$ cat src/rtl/gb_timer_pkg.sv
// gb_timer_pkg: shared constants and types for the DIV/TIMA/TMA/TAC timer.
//   - register addresses on the 2-bit CPU bus
//   - TIMA sequencing FSM states
//   - system-counter bit chosen by each TAC[1:0] setting
//   - padding for the unused upper TAC bits on reads
package gb_timer_pkg;

    localparam logic [1:0] ADDR_DIV  = 2'd0;
    localparam logic [1:0] ADDR_TIMA = 2'd1;
    localparam logic [1:0] ADDR_TMA  = 2'd2;
    localparam logic [1:0] ADDR_TAC  = 2'd3;

    typedef enum logic {
        ST_IDLE  = 1'b0,
        ST_DELAY = 1'b1
    } tima_state_e;

    // sys_cnt bit whose falling edge clocks TIMA, per TAC[1:0]
    localparam int unsigned TAC_SEL_BIT_0 = 9;  // 4096 Hz
    localparam int unsigned TAC_SEL_BIT_1 = 3;  // 262144 Hz
    localparam int unsigned TAC_SEL_BIT_2 = 5;  // 65536 Hz
    localparam int unsigned TAC_SEL_BIT_3 = 7;  // 16384 Hz

    localparam int unsigned OVF_DELAY_DEFAULT = 4;

    localparam logic [4:0] TAC_RD_PAD = 5'b11111;

endpackage

$ cat src/rtl/gb_timer_cpu_clk_edge.sv
// cpu_clk_edge: turns the divider's cpu_clk level into a one-cycle tick
// in the clk domain. Usable by any peripheral fed from the divider.
//   clk     - fast system clock
//   rst     - synchronous active-high reset
//   cpu_clk - divided CPU clock level, synchronous to clk
//   tick    - high for the one clk cycle in which cpu_clk first reads high
module cpu_clk_edge (
    input  logic clk,
    input  logic rst,
    input  logic cpu_clk,
    output logic tick
);

    logic cpu_clk_q;

    always_ff @(posedge clk) begin
        if (rst) begin
            cpu_clk_q <= 1'b0;
        end else begin
            cpu_clk_q <= cpu_clk;
        end
    end

    assign tick = cpu_clk & ~cpu_clk_q;

endmodule

$ cat src/rtl/gb_timer.sv
// gb_timer: DIV/TIMA/TMA/TAC timer block with timer interrupt request.
//   clk       - system clock
//   rst       - synchronous active-high reset
//   cpu_clk   - divided CPU clock level; each rising edge is one T-cycle
//   addr      - register select (DIV, TIMA, TMA, TAC)
//   wr_en     - one-cycle write strobe
//   wr_data   - write data
//   rd_data   - combinational read of the addressed register
//   irq_timer - one-clk interrupt pulse, coincident with the TIMA reload
//
// TIMA FSM
//   state    | meaning
//   ST_IDLE  | TIMA counts falling edges of the selected sys_cnt bit
//   ST_DELAY | TIMA overflowed and reads 00; waiting OVF_DELAY ticks to reload
module gb_timer
    import gb_timer_pkg::*;
#(
    parameter int unsigned TICK_SEL_0 = TAC_SEL_BIT_0,
    parameter int unsigned TICK_SEL_1 = TAC_SEL_BIT_1,
    parameter int unsigned TICK_SEL_2 = TAC_SEL_BIT_2,
    parameter int unsigned TICK_SEL_3 = TAC_SEL_BIT_3,
    parameter int unsigned OVF_DELAY  = OVF_DELAY_DEFAULT
) (
    input  logic       clk,
    input  logic       rst,
    input  logic       cpu_clk,
    input  logic [1:0] addr,
    input  logic       wr_en,
    input  logic [7:0] wr_data,
    output logic [7:0] rd_data,
    output logic       irq_timer
);

    localparam int unsigned      DLY_W    = $clog2(OVF_DELAY + 1);
    localparam logic [DLY_W-1:0] DLY_LAST = DLY_W'(OVF_DELAY - 1);

    logic             tick;
    logic [15:0]      sys_cnt;
    logic [7:0]       tima;
    logic [7:0]       tma;
    logic [2:0]       tac;
    logic             sel_bit;
    logic             t_in;
    logic             t_in_q;
    logic             t_fall;
    logic [DLY_W-1:0] dly_cnt;
    tima_state_e      state;
    tima_state_e      state_nxt;
    logic [7:0]       tima_nxt;
    logic [DLY_W-1:0] dly_nxt;
    logic             irq_nxt;
    logic             div_wr;
    logic             tima_wr;
    logic             tma_wr;
    logic             tac_wr;
    logic [7:0]       tma_eff;
    logic             reload;

    cpu_clk_edge u_edge (
        .clk     (clk),
        .rst     (rst),
        .cpu_clk (cpu_clk),
        .tick    (tick)
    );

    assign div_wr  = wr_en & (addr == ADDR_DIV);
    assign tima_wr = wr_en & (addr == ADDR_TIMA);
    assign tma_wr  = wr_en & (addr == ADDR_TMA);
    assign tac_wr  = wr_en & (addr == ADDR_TAC);

    // A TMA write lands in the same cycle as a reload, so the reload sees it.
    assign tma_eff = tma_wr ? wr_data : tma;

    always_comb begin
        sel_bit = 1'b0;
        case (tac[1:0])
            2'b00:   sel_bit = sys_cnt[TICK_SEL_0];
            2'b01:   sel_bit = sys_cnt[TICK_SEL_1];
            2'b10:   sel_bit = sys_cnt[TICK_SEL_2];
            default: sel_bit = sys_cnt[TICK_SEL_3];
        endcase
    end

    // Any change that drops t_in (counter roll, DIV clear, TAC rewrite) counts.
    assign t_in   = tac[2] & sel_bit;
    assign t_fall = t_in_q & ~t_in;

    assign reload = (state == ST_DELAY) & tick & (dly_cnt == DLY_LAST);

    always_ff @(posedge clk) begin
        if (rst) begin
            sys_cnt <= 16'h0000;
            t_in_q  <= 1'b0;
            tma     <= 8'h00;
            tac     <= 3'b000;
        end else begin
            if (div_wr) begin
                sys_cnt <= 16'h0000;
            end else if (tick) begin
                sys_cnt <= sys_cnt + 16'd1;
            end
            t_in_q <= t_in;
            if (tma_wr) begin
                tma <= wr_data;
            end
            if (tac_wr) begin
                tac <= wr_data[2:0];
            end
        end
    end

    always_ff @(posedge clk) begin
        if (rst) begin
            state <= ST_IDLE;
        end else begin
            state <= state_nxt;
        end
    end

    always_comb begin
        state_nxt = state;
        case (state)
            ST_IDLE: begin
                if (!tima_wr && t_fall && (tima == 8'hFF)) begin
                    state_nxt = ST_DELAY;
                end
            end
            ST_DELAY: begin
                if (reload || tima_wr) begin
                    state_nxt = ST_IDLE;
                end
            end
            default: state_nxt = ST_IDLE;
        endcase
    end

    // In DELAY the reload outranks a TIMA write; before it, the write cancels.
    always_comb begin
        tima_nxt = tima;
        dly_nxt  = dly_cnt;
        irq_nxt  = 1'b0;
        case (state)
            ST_IDLE: begin
                dly_nxt = '0;
                if (tima_wr) begin
                    tima_nxt = wr_data;
                end else if (t_fall) begin
                    tima_nxt = tima + 8'd1;
                end
            end
            ST_DELAY: begin
                if (reload) begin
                    tima_nxt = tma_eff;
                    irq_nxt  = 1'b1;
                end else begin
                    if (tima_wr) begin
                        tima_nxt = wr_data;
                    end
                    if (tick) begin
                        dly_nxt = dly_cnt + DLY_W'(1);
                    end
                end
            end
            default: ;
        endcase
    end

    always_ff @(posedge clk) begin
        if (rst) begin
            tima      <= 8'h00;
            dly_cnt   <= '0;
            irq_timer <= 1'b0;
        end else begin
            tima      <= tima_nxt;
            dly_cnt   <= dly_nxt;
            irq_timer <= irq_nxt;
        end
    end

    always_comb begin
        rd_data = 8'h00;
        case (addr)
            ADDR_DIV:  rd_data = sys_cnt[15:8];
            ADDR_TIMA: rd_data = tima;
            ADDR_TMA:  rd_data = tma;
            default:   rd_data = {TAC_RD_PAD, tac};
        endcase
    end

endmodule

$ cat config.mk
export PLATFORM = ihp-sg13g2
export DESIGN_NAME = gb_timer
export DESIGN_NICKNAME = d
export VERILOG_FILES = /design/src/rtl/gb_timer_pkg.sv /design/src/rtl/gb_timer_cpu_clk_edge.sv /design/src/rtl/gb_timer.sv
export SDC_FILE = /design/constraint.sdc
export NUM_CORES = 1
export LEC_CHECK = 0
export BUFFER_PORTS_ARGS = -buffer_cell sg13g2_buf_2
export CORE_MARGIN = 24
export CORE_UTILIZATION = 30
export CTS_CLUSTER_SIZE = 8
export DETAILED_ROUTE_END_ITERATION = 6
export HOLD_SLACK_MARGIN = 0.15
export SYNTH_ARGS = -nofsm -noshare
export SYNTH_HDL_FRONTEND = slang
export SYNTH_HIERARCHICAL = 1
export SYNTH_SLANG_ARGS = --single-unit
$ cat constraint.sdc
create_clock -name clk -period 1.7 [get_ports clk]
set_input_delay 0.255 -clock clk [delete_from_list [all_inputs] [get_ports clk]]
set_output_delay 0.255 -clock clk [all_outputs]
set_load 0.005 [all_outputs]
==> results of run 1 <==
[logic make-up after synthesis]
| group | Yosys count | synth area share [%] |
|---|---|---|
| compound gates | 51 | 11.7 |
| xor+xnor | 17 | 5.66 |
| buf+inv | 29 | 4.75 |
| flops | 42 | 47.2 |
| mux | 8 | 4.70 |
| other cells | 2 | 0.333 |
| simple gates | 126 | 25.6 |
[metrics by stage]
step                instance area (um^2)  cells  util (%)  setup WS, ps  hold WS, ps
detailed placement                  4830    338      34.2           153          293
global placement                    4830    338      34.2           182          287
floorplan                           4650    315         -           381          278
finish                              4990    353      35.4           297          172
CTS                                 4990    353      35.4           312          166
global route                        4990    353      35.4           141          151
[area by class of cell]
cell class | count | area, um^2 | area share (%)
Sequential cell | 42 | 2060 | 41.2
Clock inverter | 6 | 32.7 | 0.654
Multi-Input combinational cell | 202 | 2080 | 41.6
Tie cell | 42 | 305 | 6.10
Timing Repair Buffer | 36 | 301 | 6.03
Inverter | 16 | 87.1 | 1.74
Clock buffer | 9 | 131 | 2.62
[placed cells by master (no fill, tap or decap), types with 6 or more instances in the layout]
cell type and n:
a21oi_1 21, a22oi_1 10, and2_1 11, buf_1 14, buf_2 22, buf_4 9
dfrbpq_1 42, inv_1 22, nand2_1 35, nand3_1 14, nand4_1 6, nor2_1 26
nor2b_1 8, nor3_1 7, o21ai_1 13, tiehi 42, xnor2_1 7, xor2_1 10
[worst paths after layout]
kind                            cells past startpoint                  from           endpoint
worst max-delay path                                5  tima[0]$_SDFFE_PP0P_   state$_SDFF_PP0_
worst min register to register                      2     tma[4]$_SDFF_PP0_  tma[4]$_SDFF_PP0_
worst min-delay path                                2                   rst  tma[0]$_SDFF_PP0_
worst max register to register                      5  tima[0]$_SDFFE_PP0P_   state$_SDFF_PP0_
[layer usage]
metal	GRT usage, %	vias to the layer above	wire [um]
Metal1	-	1088	-
Metal2	10.4	905	4370
Metal3	6.70	34	3610
Metal4	0.0158	0	184
Metal5	0	-	0
[worst max-delay path, cell delays in order, from the launching register on]
cell,delay [ps]
dfrbpq_1,270
nand4_1,210
nor3_1,350
nand4_1,240
o21ai_1,120
and2_1,100
[sequential cells by signal (all words and copies together), names as in the netlist]
| register | count |
|---|---|
| sys_cnt | 16 |
| tima | 8 |
| tma | 8 |
| dly_cnt | 3 |
| tac | 3 |
| irq_timer | 1 |
| state | 1 |
| t_in_q | 1 |
| u_edge/cpu_clk_q | 1 |
[power breakdown]
group / switching, mW / internal, mW / total, mW
logic: 0.0674 / 0.0469 / 0.114
clock network: 0.242 / 0.205 / 0.448
registers: 0.00961 / 1.35 / 1.36
total: 0.319 / 1.60 / 1.92
==> results.py, run 1 <==
metrics = {
    "power_and_ir_drop": {
        "peakVddDrop_v": 0.00458,
        "p_leak_nw": 575,
        "powerDensity_nw_per_um2": 385,
        "power.total_mw": 1.92,
    },
    "clocking": {
        "numCtsBuffers": 9,
        "clock_latency_ps": 240,
        "cts_tree": "done",
        "cts.htree.levels": 3,
        "cts.clk_slew.worst_paths_ps": 50,
        "cts_max_path_buffers": 2,
        "postCtsResizedCells": 0,
        "cts_root_buf": "buf_4",
        "postCtsSetupBuffers": 0,
        "cts_sinks": 42,
        "holdBufCountCts": 0,
    },
    "critical_path": {
        "r2r_slack_ps": 300,
        "crit_arrival_ps": 1520,
        "crit_path_start_kind": "flip-flop",
        "end_kind": "flip-flop",
        "crit_path_max_fanout": 8,
        "cp.required_ps": 1820,
        "path_class": "flip-flop to flip-flop",
    },
    "timing": {
        "relSlewSlack_pct": 85.6,
        "drv_fanout": 0,
        "fin_crit_ps": 1400,
        "slew_violations": 0,
        "fmax_mhz": 713,
        "setup_viol": 0,
        "clock-skew-final_ps": 6.31,
        "finalHoldViolations": 0,
        "worstMarginPinSlew_ps": 361,
        "rsz0062_at_grt": "no",
        "finalCritPeriodShare_pct": 82.5,
        "fin_tns_setup_ps": 0,
    },
    "grt": {
        "antenna_found_initial": 0,
        "grt_use_total_pct": 4.17,
        "gr-total-overflow": 0,
        "grt_pass1_vias": 2160,
        "grt_max_degree": 9,
        "grt_pass1_wl_um": 13400,
    },
    "floorplan": {
        "dieArea_um2": 28400,
        "taps": 0,
        "rows": 31,
        "start_util_pct": 30.9,
        "die_y_um": 169,
        "io_pins": 23,
        "die_x_um": 169,
        "coreArea_um2": 14100,
    },
    "job": {
        "max_cap_violations": 0,
    },
    "routing": {
        "viasPerCell": 5.74,
        "wirelength_um": 8160,
        "dr.pass1.iters": 4,
        "ant_nets": 0,
        "initialDrtViolationCount": 124,
        "drc": 0,
        "wl_per_cell_um": 23.1,
        "vias": 2027,
    },
    "placed_design": {
        "globalplace.congestion": 0.485,
        "hpwl_um": 6460,
        "io_buffers": 22,
    },
    "layout": {
        "fill_cells": 964,
        "syn_to_final_growth_pct": 14.6,
        "fin_nets": 363,
        "n_antenna_cell": 0,
        "drive_above_1_share_pct": 10.2,
    },
    "synth": {
        "yosys-top-cells-count": "42 x dfrbpq_1, 35 x nand2_1, 26 x nor2_1",
        "synth.top_cell.area_share_pct": 47.2,
        "yosysMostFrequentCell": "dfrbpq_1",
        "yosysTopAreaCell": "dfrbpq_1",
        "ys_warn_count": 4,
        "synth-seq-area-share_pct": 47.2,
        "ys_seq_elements": 42,
        "ys.flop_type": "dfrbpq_1",
        "synth_cell_types": 33,
        "syn_area_um2": 4360,
        "synth.area.top_cells": "dfrbpq_1 47%, nand2_1 5.8%, a21oi_1 4.4%",
        "avgSynthCellArea_um2": 15.8,
        "syn-instance-count": 275,
    },
    "worst_hold_path": {
        "hold_path_class": "input pin to flip-flop",
    },
    "status": {
        "status": "finished, final reports clean",
    },
}
(Power assumes the default switching activity.)
==> run 2, diff against run 1 <==
clock period = 1.28 ns   (was 1.7 ns; I/O delays follow)
==> results.py, run 2 (synthesized netlist as in run 1, its figures left out) <==
metrics = {
    "status": {
        "status": "finished, final reports clean",
    },
    "routing": {
        "ant_nets": 0,
        "wl_per_cell_um": 22.3,
        "vias": 2130,
        "drc": 0,
        "wirelength_um": 8520,
        "dr.pass1.iters": 4,
        "initialDrtViolationCount": 158,
        "viasPerCell": 5.58,
    },
    "floorplan": {
        "taps": 0,
        "io_pins": 23,
        "die_x_um": 169,
        "start_util_pct": 30.9,
        "die_y_um": 169,
        "dieArea_um2": 28400,
        "rows": 31,
        "coreArea_um2": 14100,
    },
    "critical_path": {
        "crit_family": "simple AND/OR/NAND/NOR gates",
        "slowest_stage": "dfrbpq_1",
        "critPathMaxStageDelay_ps": 270,
        "crit_arrival_ps": 1300,
        "cp.required_ps": 1390,
        "path_class": "flip-flop to flip-flop",
        "end_kind": "flip-flop",
        "crit_path_max_fanout": 6,
        "cpMostUsedCell": "nand4_1",
        "worstPathCellList": "nand4_1 -> nor3_1 -> nand4_1 -> o21ai_1 -> and2_1",
        "worst-path-buf-inv": 0,
        "crit_path_start_kind": "flip-flop",
    },
    "layout": {
        "multi_input_area_um2": 2080,
        "regArea_um2": 2060,
        "syn_to_final_growth_pct": 21.4,
        "regMostFlops": "sys_cnt",
        "largest_reg_flops": 16,
        "n_antenna_cell": 0,
        "fill_cells": 926,
        "fin_nets": 392,
        "final_util_pct": 37.5,
        "drive_above_1_share_pct": 10.7,
        "final_cells": 382,
        "largestRegisters": "sys_cnt (16), tima (8), tma (8)",
        "most-common-layout-cells": "42 x dfrbpq_1, 42 x tiehi, 35 x nand2_1",
    },
    "worst_hold_path": {
        "hold_path_class": "input pin to flip-flop",
    },
    "power_and_ir_drop": {
        "powerDensity_nw_per_um2": 487,
        "peakVddDrop_v": 0.00787,
        "power.total_mw": 2.57,
        "p_leak_nw": 566,
    },
    "timing": {
        "fin_crit_ps": 1180,
        "slew_violations": 0,
        "relSlewSlack_pct": 90.1,
        "finalHoldViolations": 0,
        "fmax_mhz": 845,
        "finalCritPeriodShare_pct": 92.5,
        "final.setup.worst_slack_ps": 96.2,
        "setup_viol": 0,
        "rsz0062_at_grt": "no",
        "worstMarginPinSlew_ps": 248,
        "fin_tns_setup_ps": 0,
        "clock-skew-final_ps": 3.41,
        "drv_fanout": 0,
    },
    "grt": {
        "grt_max_degree": 9,
        "grt_pass1_wl_um": 13800,
        "grt_use_total_pct": 4.27,
        "grt_pass1_vias": 2238,
        "gr-total-overflow": 0,
        "antenna_found_initial": 0,
    },
    "clocking": {
        "cts.htree.levels": 3,
        "cts_tree": "done",
        "cts_max_path_buffers": 2,
        "cts_sinks": 42,
        "cts.clk_slew.worst_paths_ps": 50,
        "numCtsBuffers": 9,
        "clock_latency_ps": 230,
        "cts_root_buf": "buf_4",
    },
    "placed_design": {
        "hpwl_um": 6710,
        "io_buffers": 22,
        "globalplace.congestion": 0.487,
        "dp.cells": 357,
        "pre_cts_ws_ps": -7.53,
    },
    "job": {
        "max_cap_violations": 0,
    },
}
-- run 2: worst reg2reg max path, delay by kind of cell, from the launching register on --
family	cells	stage delay, ps
and+or+nand+nor	4	680
AOI/OAI and AO/OA	1	120
DFF	1	270
-- run 2: power breakdown --
part,switching [mW],internal (mW)
Sequential,0.0117,1.80
Clock,0.313,0.273
Combinational,0.0974,0.0829
Total,0.422,2.15
-- run 2: metrics by stage --
step                hold slack [ps]  instance area, um^2
floorplan                       242                 4650
global placement                288                 4970
detailed placement              294                 4970
CTS                             156                 5270
global route                    149                 5290
finish                          161                 5290
-- run 2: layout make-up --
class | instances | area share [%]
Clock inverter | 6 | 0.617
Clock buffer | 9 | 2.47
Sequential cell | 42 | 38.9
Tie cell | 42 | 5.76
Timing Repair Buffer | 65 | 11.3
Inverter | 16 | 1.65
Multi-Input combinational cell | 202 | 39.3
-- run 2: worst paths after layout --
path / startpoint / end / slack (ps) / depth (start not counted)
worst max register to register: tima[1]$_SDFFE_PP0P_ / state$_SDFF_PP0_ / 100 / 5
worst min-delay path: wr_data[1] / tma[1]$_SDFF_PP0_ / 160 / 3
worst max-delay path: tima[1]$_SDFFE_PP0P_ / state$_SDFF_PP0_ / 100 / 5
worst min register to register: tma[6]$_SDFF_PP0_ / tma[6]$_SDFF_PP0_ / 310 / 2
-- run 2: repair_timing --
item / CTS / global route
setup endpoints to repair: 0 / 4
hold buffers: 8 / 0
resized for setup: 0 / 1
hold endpoints to repair: 10 / 0
setup buffers: 0 / 2
-- run 2: routing by layer --
metal,global-route usage [%],wire length (um),up-vias
Metal5,0,28,-
Metal4,0.0791,301,2
Metal3,6.76,3730,46
Metal2,10.7,4460,939
Metal1,-,-,1143
==> run 3, diff against run 2 <==
clock period = 1.2 ns   (was 1.28 ns; I/O delays follow)
==> results.py, run 3 (synthesized netlist as in run 1, its figures left out) <==
metrics = {
    "status": {
        "status": "finished, final reports clean",
    },
    "timing": {
        "final.setup.worst_slack_ps": 67.1,
        "slew_violations": 0,
        "drv_fanout": 0,
        "fin_tns_setup_ps": 0,
        "rsz0062_at_grt": "yes",
        "finalCritPeriodShare_pct": 94.4,
        "fmax_mhz": 883,
        "relSlewSlack_pct": 90.7,
        "worstMarginPinSlew_ps": 232,
        "clock-skew-final_ps": 7.01,
        "finalHoldViolations": 0,
        "setup_viol": 0,
        "fin_crit_ps": 1130,
    },
    "clocking": {
        "cts.htree.levels": 3,
        "cts_root_buf": "buf_4",
        "numCtsBuffers": 9,
        "cts.clk_slew.worst_paths_ps": 50,
        "cts_max_path_buffers": 2,
        "clock_latency_ps": 240,
        "cts_tree": "done",
        "cts_sinks": 42,
    },
    "layout": {
        "syn_to_final_growth_pct": 24.0,
        "drive_above_1_share_pct": 12.0,
        "final_common_cell": "tiehi",
        "fill_cells": 914,
        "regMostFlops": "sys_cnt",
        "largest_reg_flops": 16,
        "largestRegisters": "sys_cnt (16), tima (8), tma (8)",
        "fin_area_um2": 5410,
        "most-common-layout-cells": "42 x tiehi, 41 x dfrbpq_1, 39 x buf_1",
        "fin_nets": 403,
        "final_util_pct": 38.3,
        "n_antenna_cell": 0,
    },
    "critical_path": {
        "rr_endpoint": "tima[2]$_SDFFE_PP0P_",
        "crit_path_end": "tima[2]$_SDFFE_PP0P_",
        "worstPathCellList": "mux2_1 -> a22oi_1 -> a21oi_1 -> or4_1 -> a21oi_1",
        "startpoint": "tac[1]$_SDFFE_PP0P_",
        "crit_path_max_fanout": 3,
        "path_class": "flip-flop to flip-flop",
        "critPathMaxStageDelay_ps": 230,
        "cp.required_ps": 1310,
        "crit_arrival_ps": 1240,
        "cpMostUsedCell": "a21oi_1",
        "worstRegToRegCells": 5,
        "end_kind": "flip-flop",
        "r2r-start": "tac[1]$_SDFFE_PP0P_",
        "r2r_slack_ps": 70,
        "crit_path_start_kind": "flip-flop",
        "slowest_stage": "or4_1",
    },
    "floorplan": {
        "taps": 0,
        "io_pins": 23,
        "dieArea_um2": 28400,
        "start_util_pct": 30.9,
        "die_x_um": 169,
        "coreArea_um2": 14100,
        "die_y_um": 169,
        "rows": 31,
    },
    "power_and_ir_drop": {
        "p_leak_nw": 560,
        "powerDensity_nw_per_um2": 509,
        "peakVddDrop_v": 0.00786,
    },
    "placed_design": {
        "globalplace.congestion": 0.482,
        "place_area_um2": 5040,
        "io_buffers": 22,
        "pre_cts_ws_ps": -36.0,
        "hpwl_um": 6970,
    },
    "routing": {
        "ant_nets": 0,
        "initialDrtViolationCount": 110,
        "wirelength_um": 8750,
        "drc": 0,
        "viasPerCell": 5.54,
        "dr.pass1.iters": 5,
        "wl_per_cell_um": 22.3,
        "vias": 2179,
    },
    "grt": {
        "grt_pass1_wl_um": 13800,
        "grt-busiest-layer": "Metal2",
        "grtUsagemetal4_pct": 0,
        "grt_pass1_vias": 2225,
        "use_metal2_pct": 11.6,
        "grt_max_degree": 9,
        "antenna_found_initial": 0,
        "grt_use_total_pct": 4.29,
        "gr-total-overflow": 0,
        "use_metal3_pct": 6.20,
    },
    "job": {
        "max_cap_violations": 0,
    },
    "worst_hold_path": {
        "hold_path_class": "flip-flop to flip-flop",
    },
}
[run 3: changes by cell type in the layout (fill, tap and decap cells not counted), sizes merged]
cell         change
dlygate4sd3      +2
buf              +9
[run 3: worst min-delay path by stage]
stage                                  from                          end  slack, ps  depth (start not counted)
after floorplan                         rst  u_edge/cpu_clk_q$_SDFF_PP0_        230                          1
after global placement    tma[6]$_SDFF_PP0_            tma[6]$_SDFF_PP0_        290                          2
after detailed placement  tma[4]$_SDFF_PP0_            tma[4]$_SDFF_PP0_        290                          2
after CTS                        wr_data[2]            tma[2]$_SDFF_PP0_        150                          3
after global routing                  wr_en          tac[0]$_SDFFE_PP0P_        320                          4
final                     tma[4]$_SDFF_PP0_            tma[4]$_SDFF_PP0_        300                          2
[run 3: metrics by stage]
stage | instances | total power, mW | hold slack, ps
after detailed placement | 365 | 2.13 | 290
final | 393 | 2.75 | 301
after CTS | 389 | 2.77 | 152
after floorplan | 315 | 2.06 | 230
after global placement | 365 | 2.13 | 289
after global routing | 393 | 2.86 | 321
[run 3: cell type report]
| class | count | area (um^2) | share of cell area, % |
|---|---|---|---|
| clock buffer | 9 | 131 | 2.42 |
| tie | 42 | 305 | 5.64 |
| multi-input combinational | 202 | 2090 | 38.7 |
| timing repair buffer | 76 | 697 | 12.9 |
| clock inverter | 6 | 32.7 | 0.604 |
| sequential | 42 | 2060 | 38.1 |
| inverter | 16 | 87.1 | 1.61 |
[run 3: worst max-delay path, delay by kind of cell, from the launching register on]
| family | cells | cell delay [ps] |
|---|---|---|
| simple gates | 1 | 230 |
| flops | 1 | 210 |
| mux | 1 | 170 |
| compound gates | 3 | 390 |
[run 3: repair_timing]
action / CTS / global route
endpoints found under the hold margin: 12 / 1
hold buffers: 9 / 1
resized for setup: 0 / 6
endpoints found under the setup margin: 0 / 11
setup buffers: 0 / 3
[run 3: per-layer routing]
metal	vias to the layer above	routed length, um
Metal5	-	4
Metal4	2	182
Metal3	38	3610
Metal2	971	4950
Metal1	1168	-
[run 3: where the power goes]
part | internal [mW] | switching [mW]
logic | 0.0924 | 0.106
registers | 1.92 | 0.0117
clock network | 0.291 | 0.333
total | 2.30 | 0.450
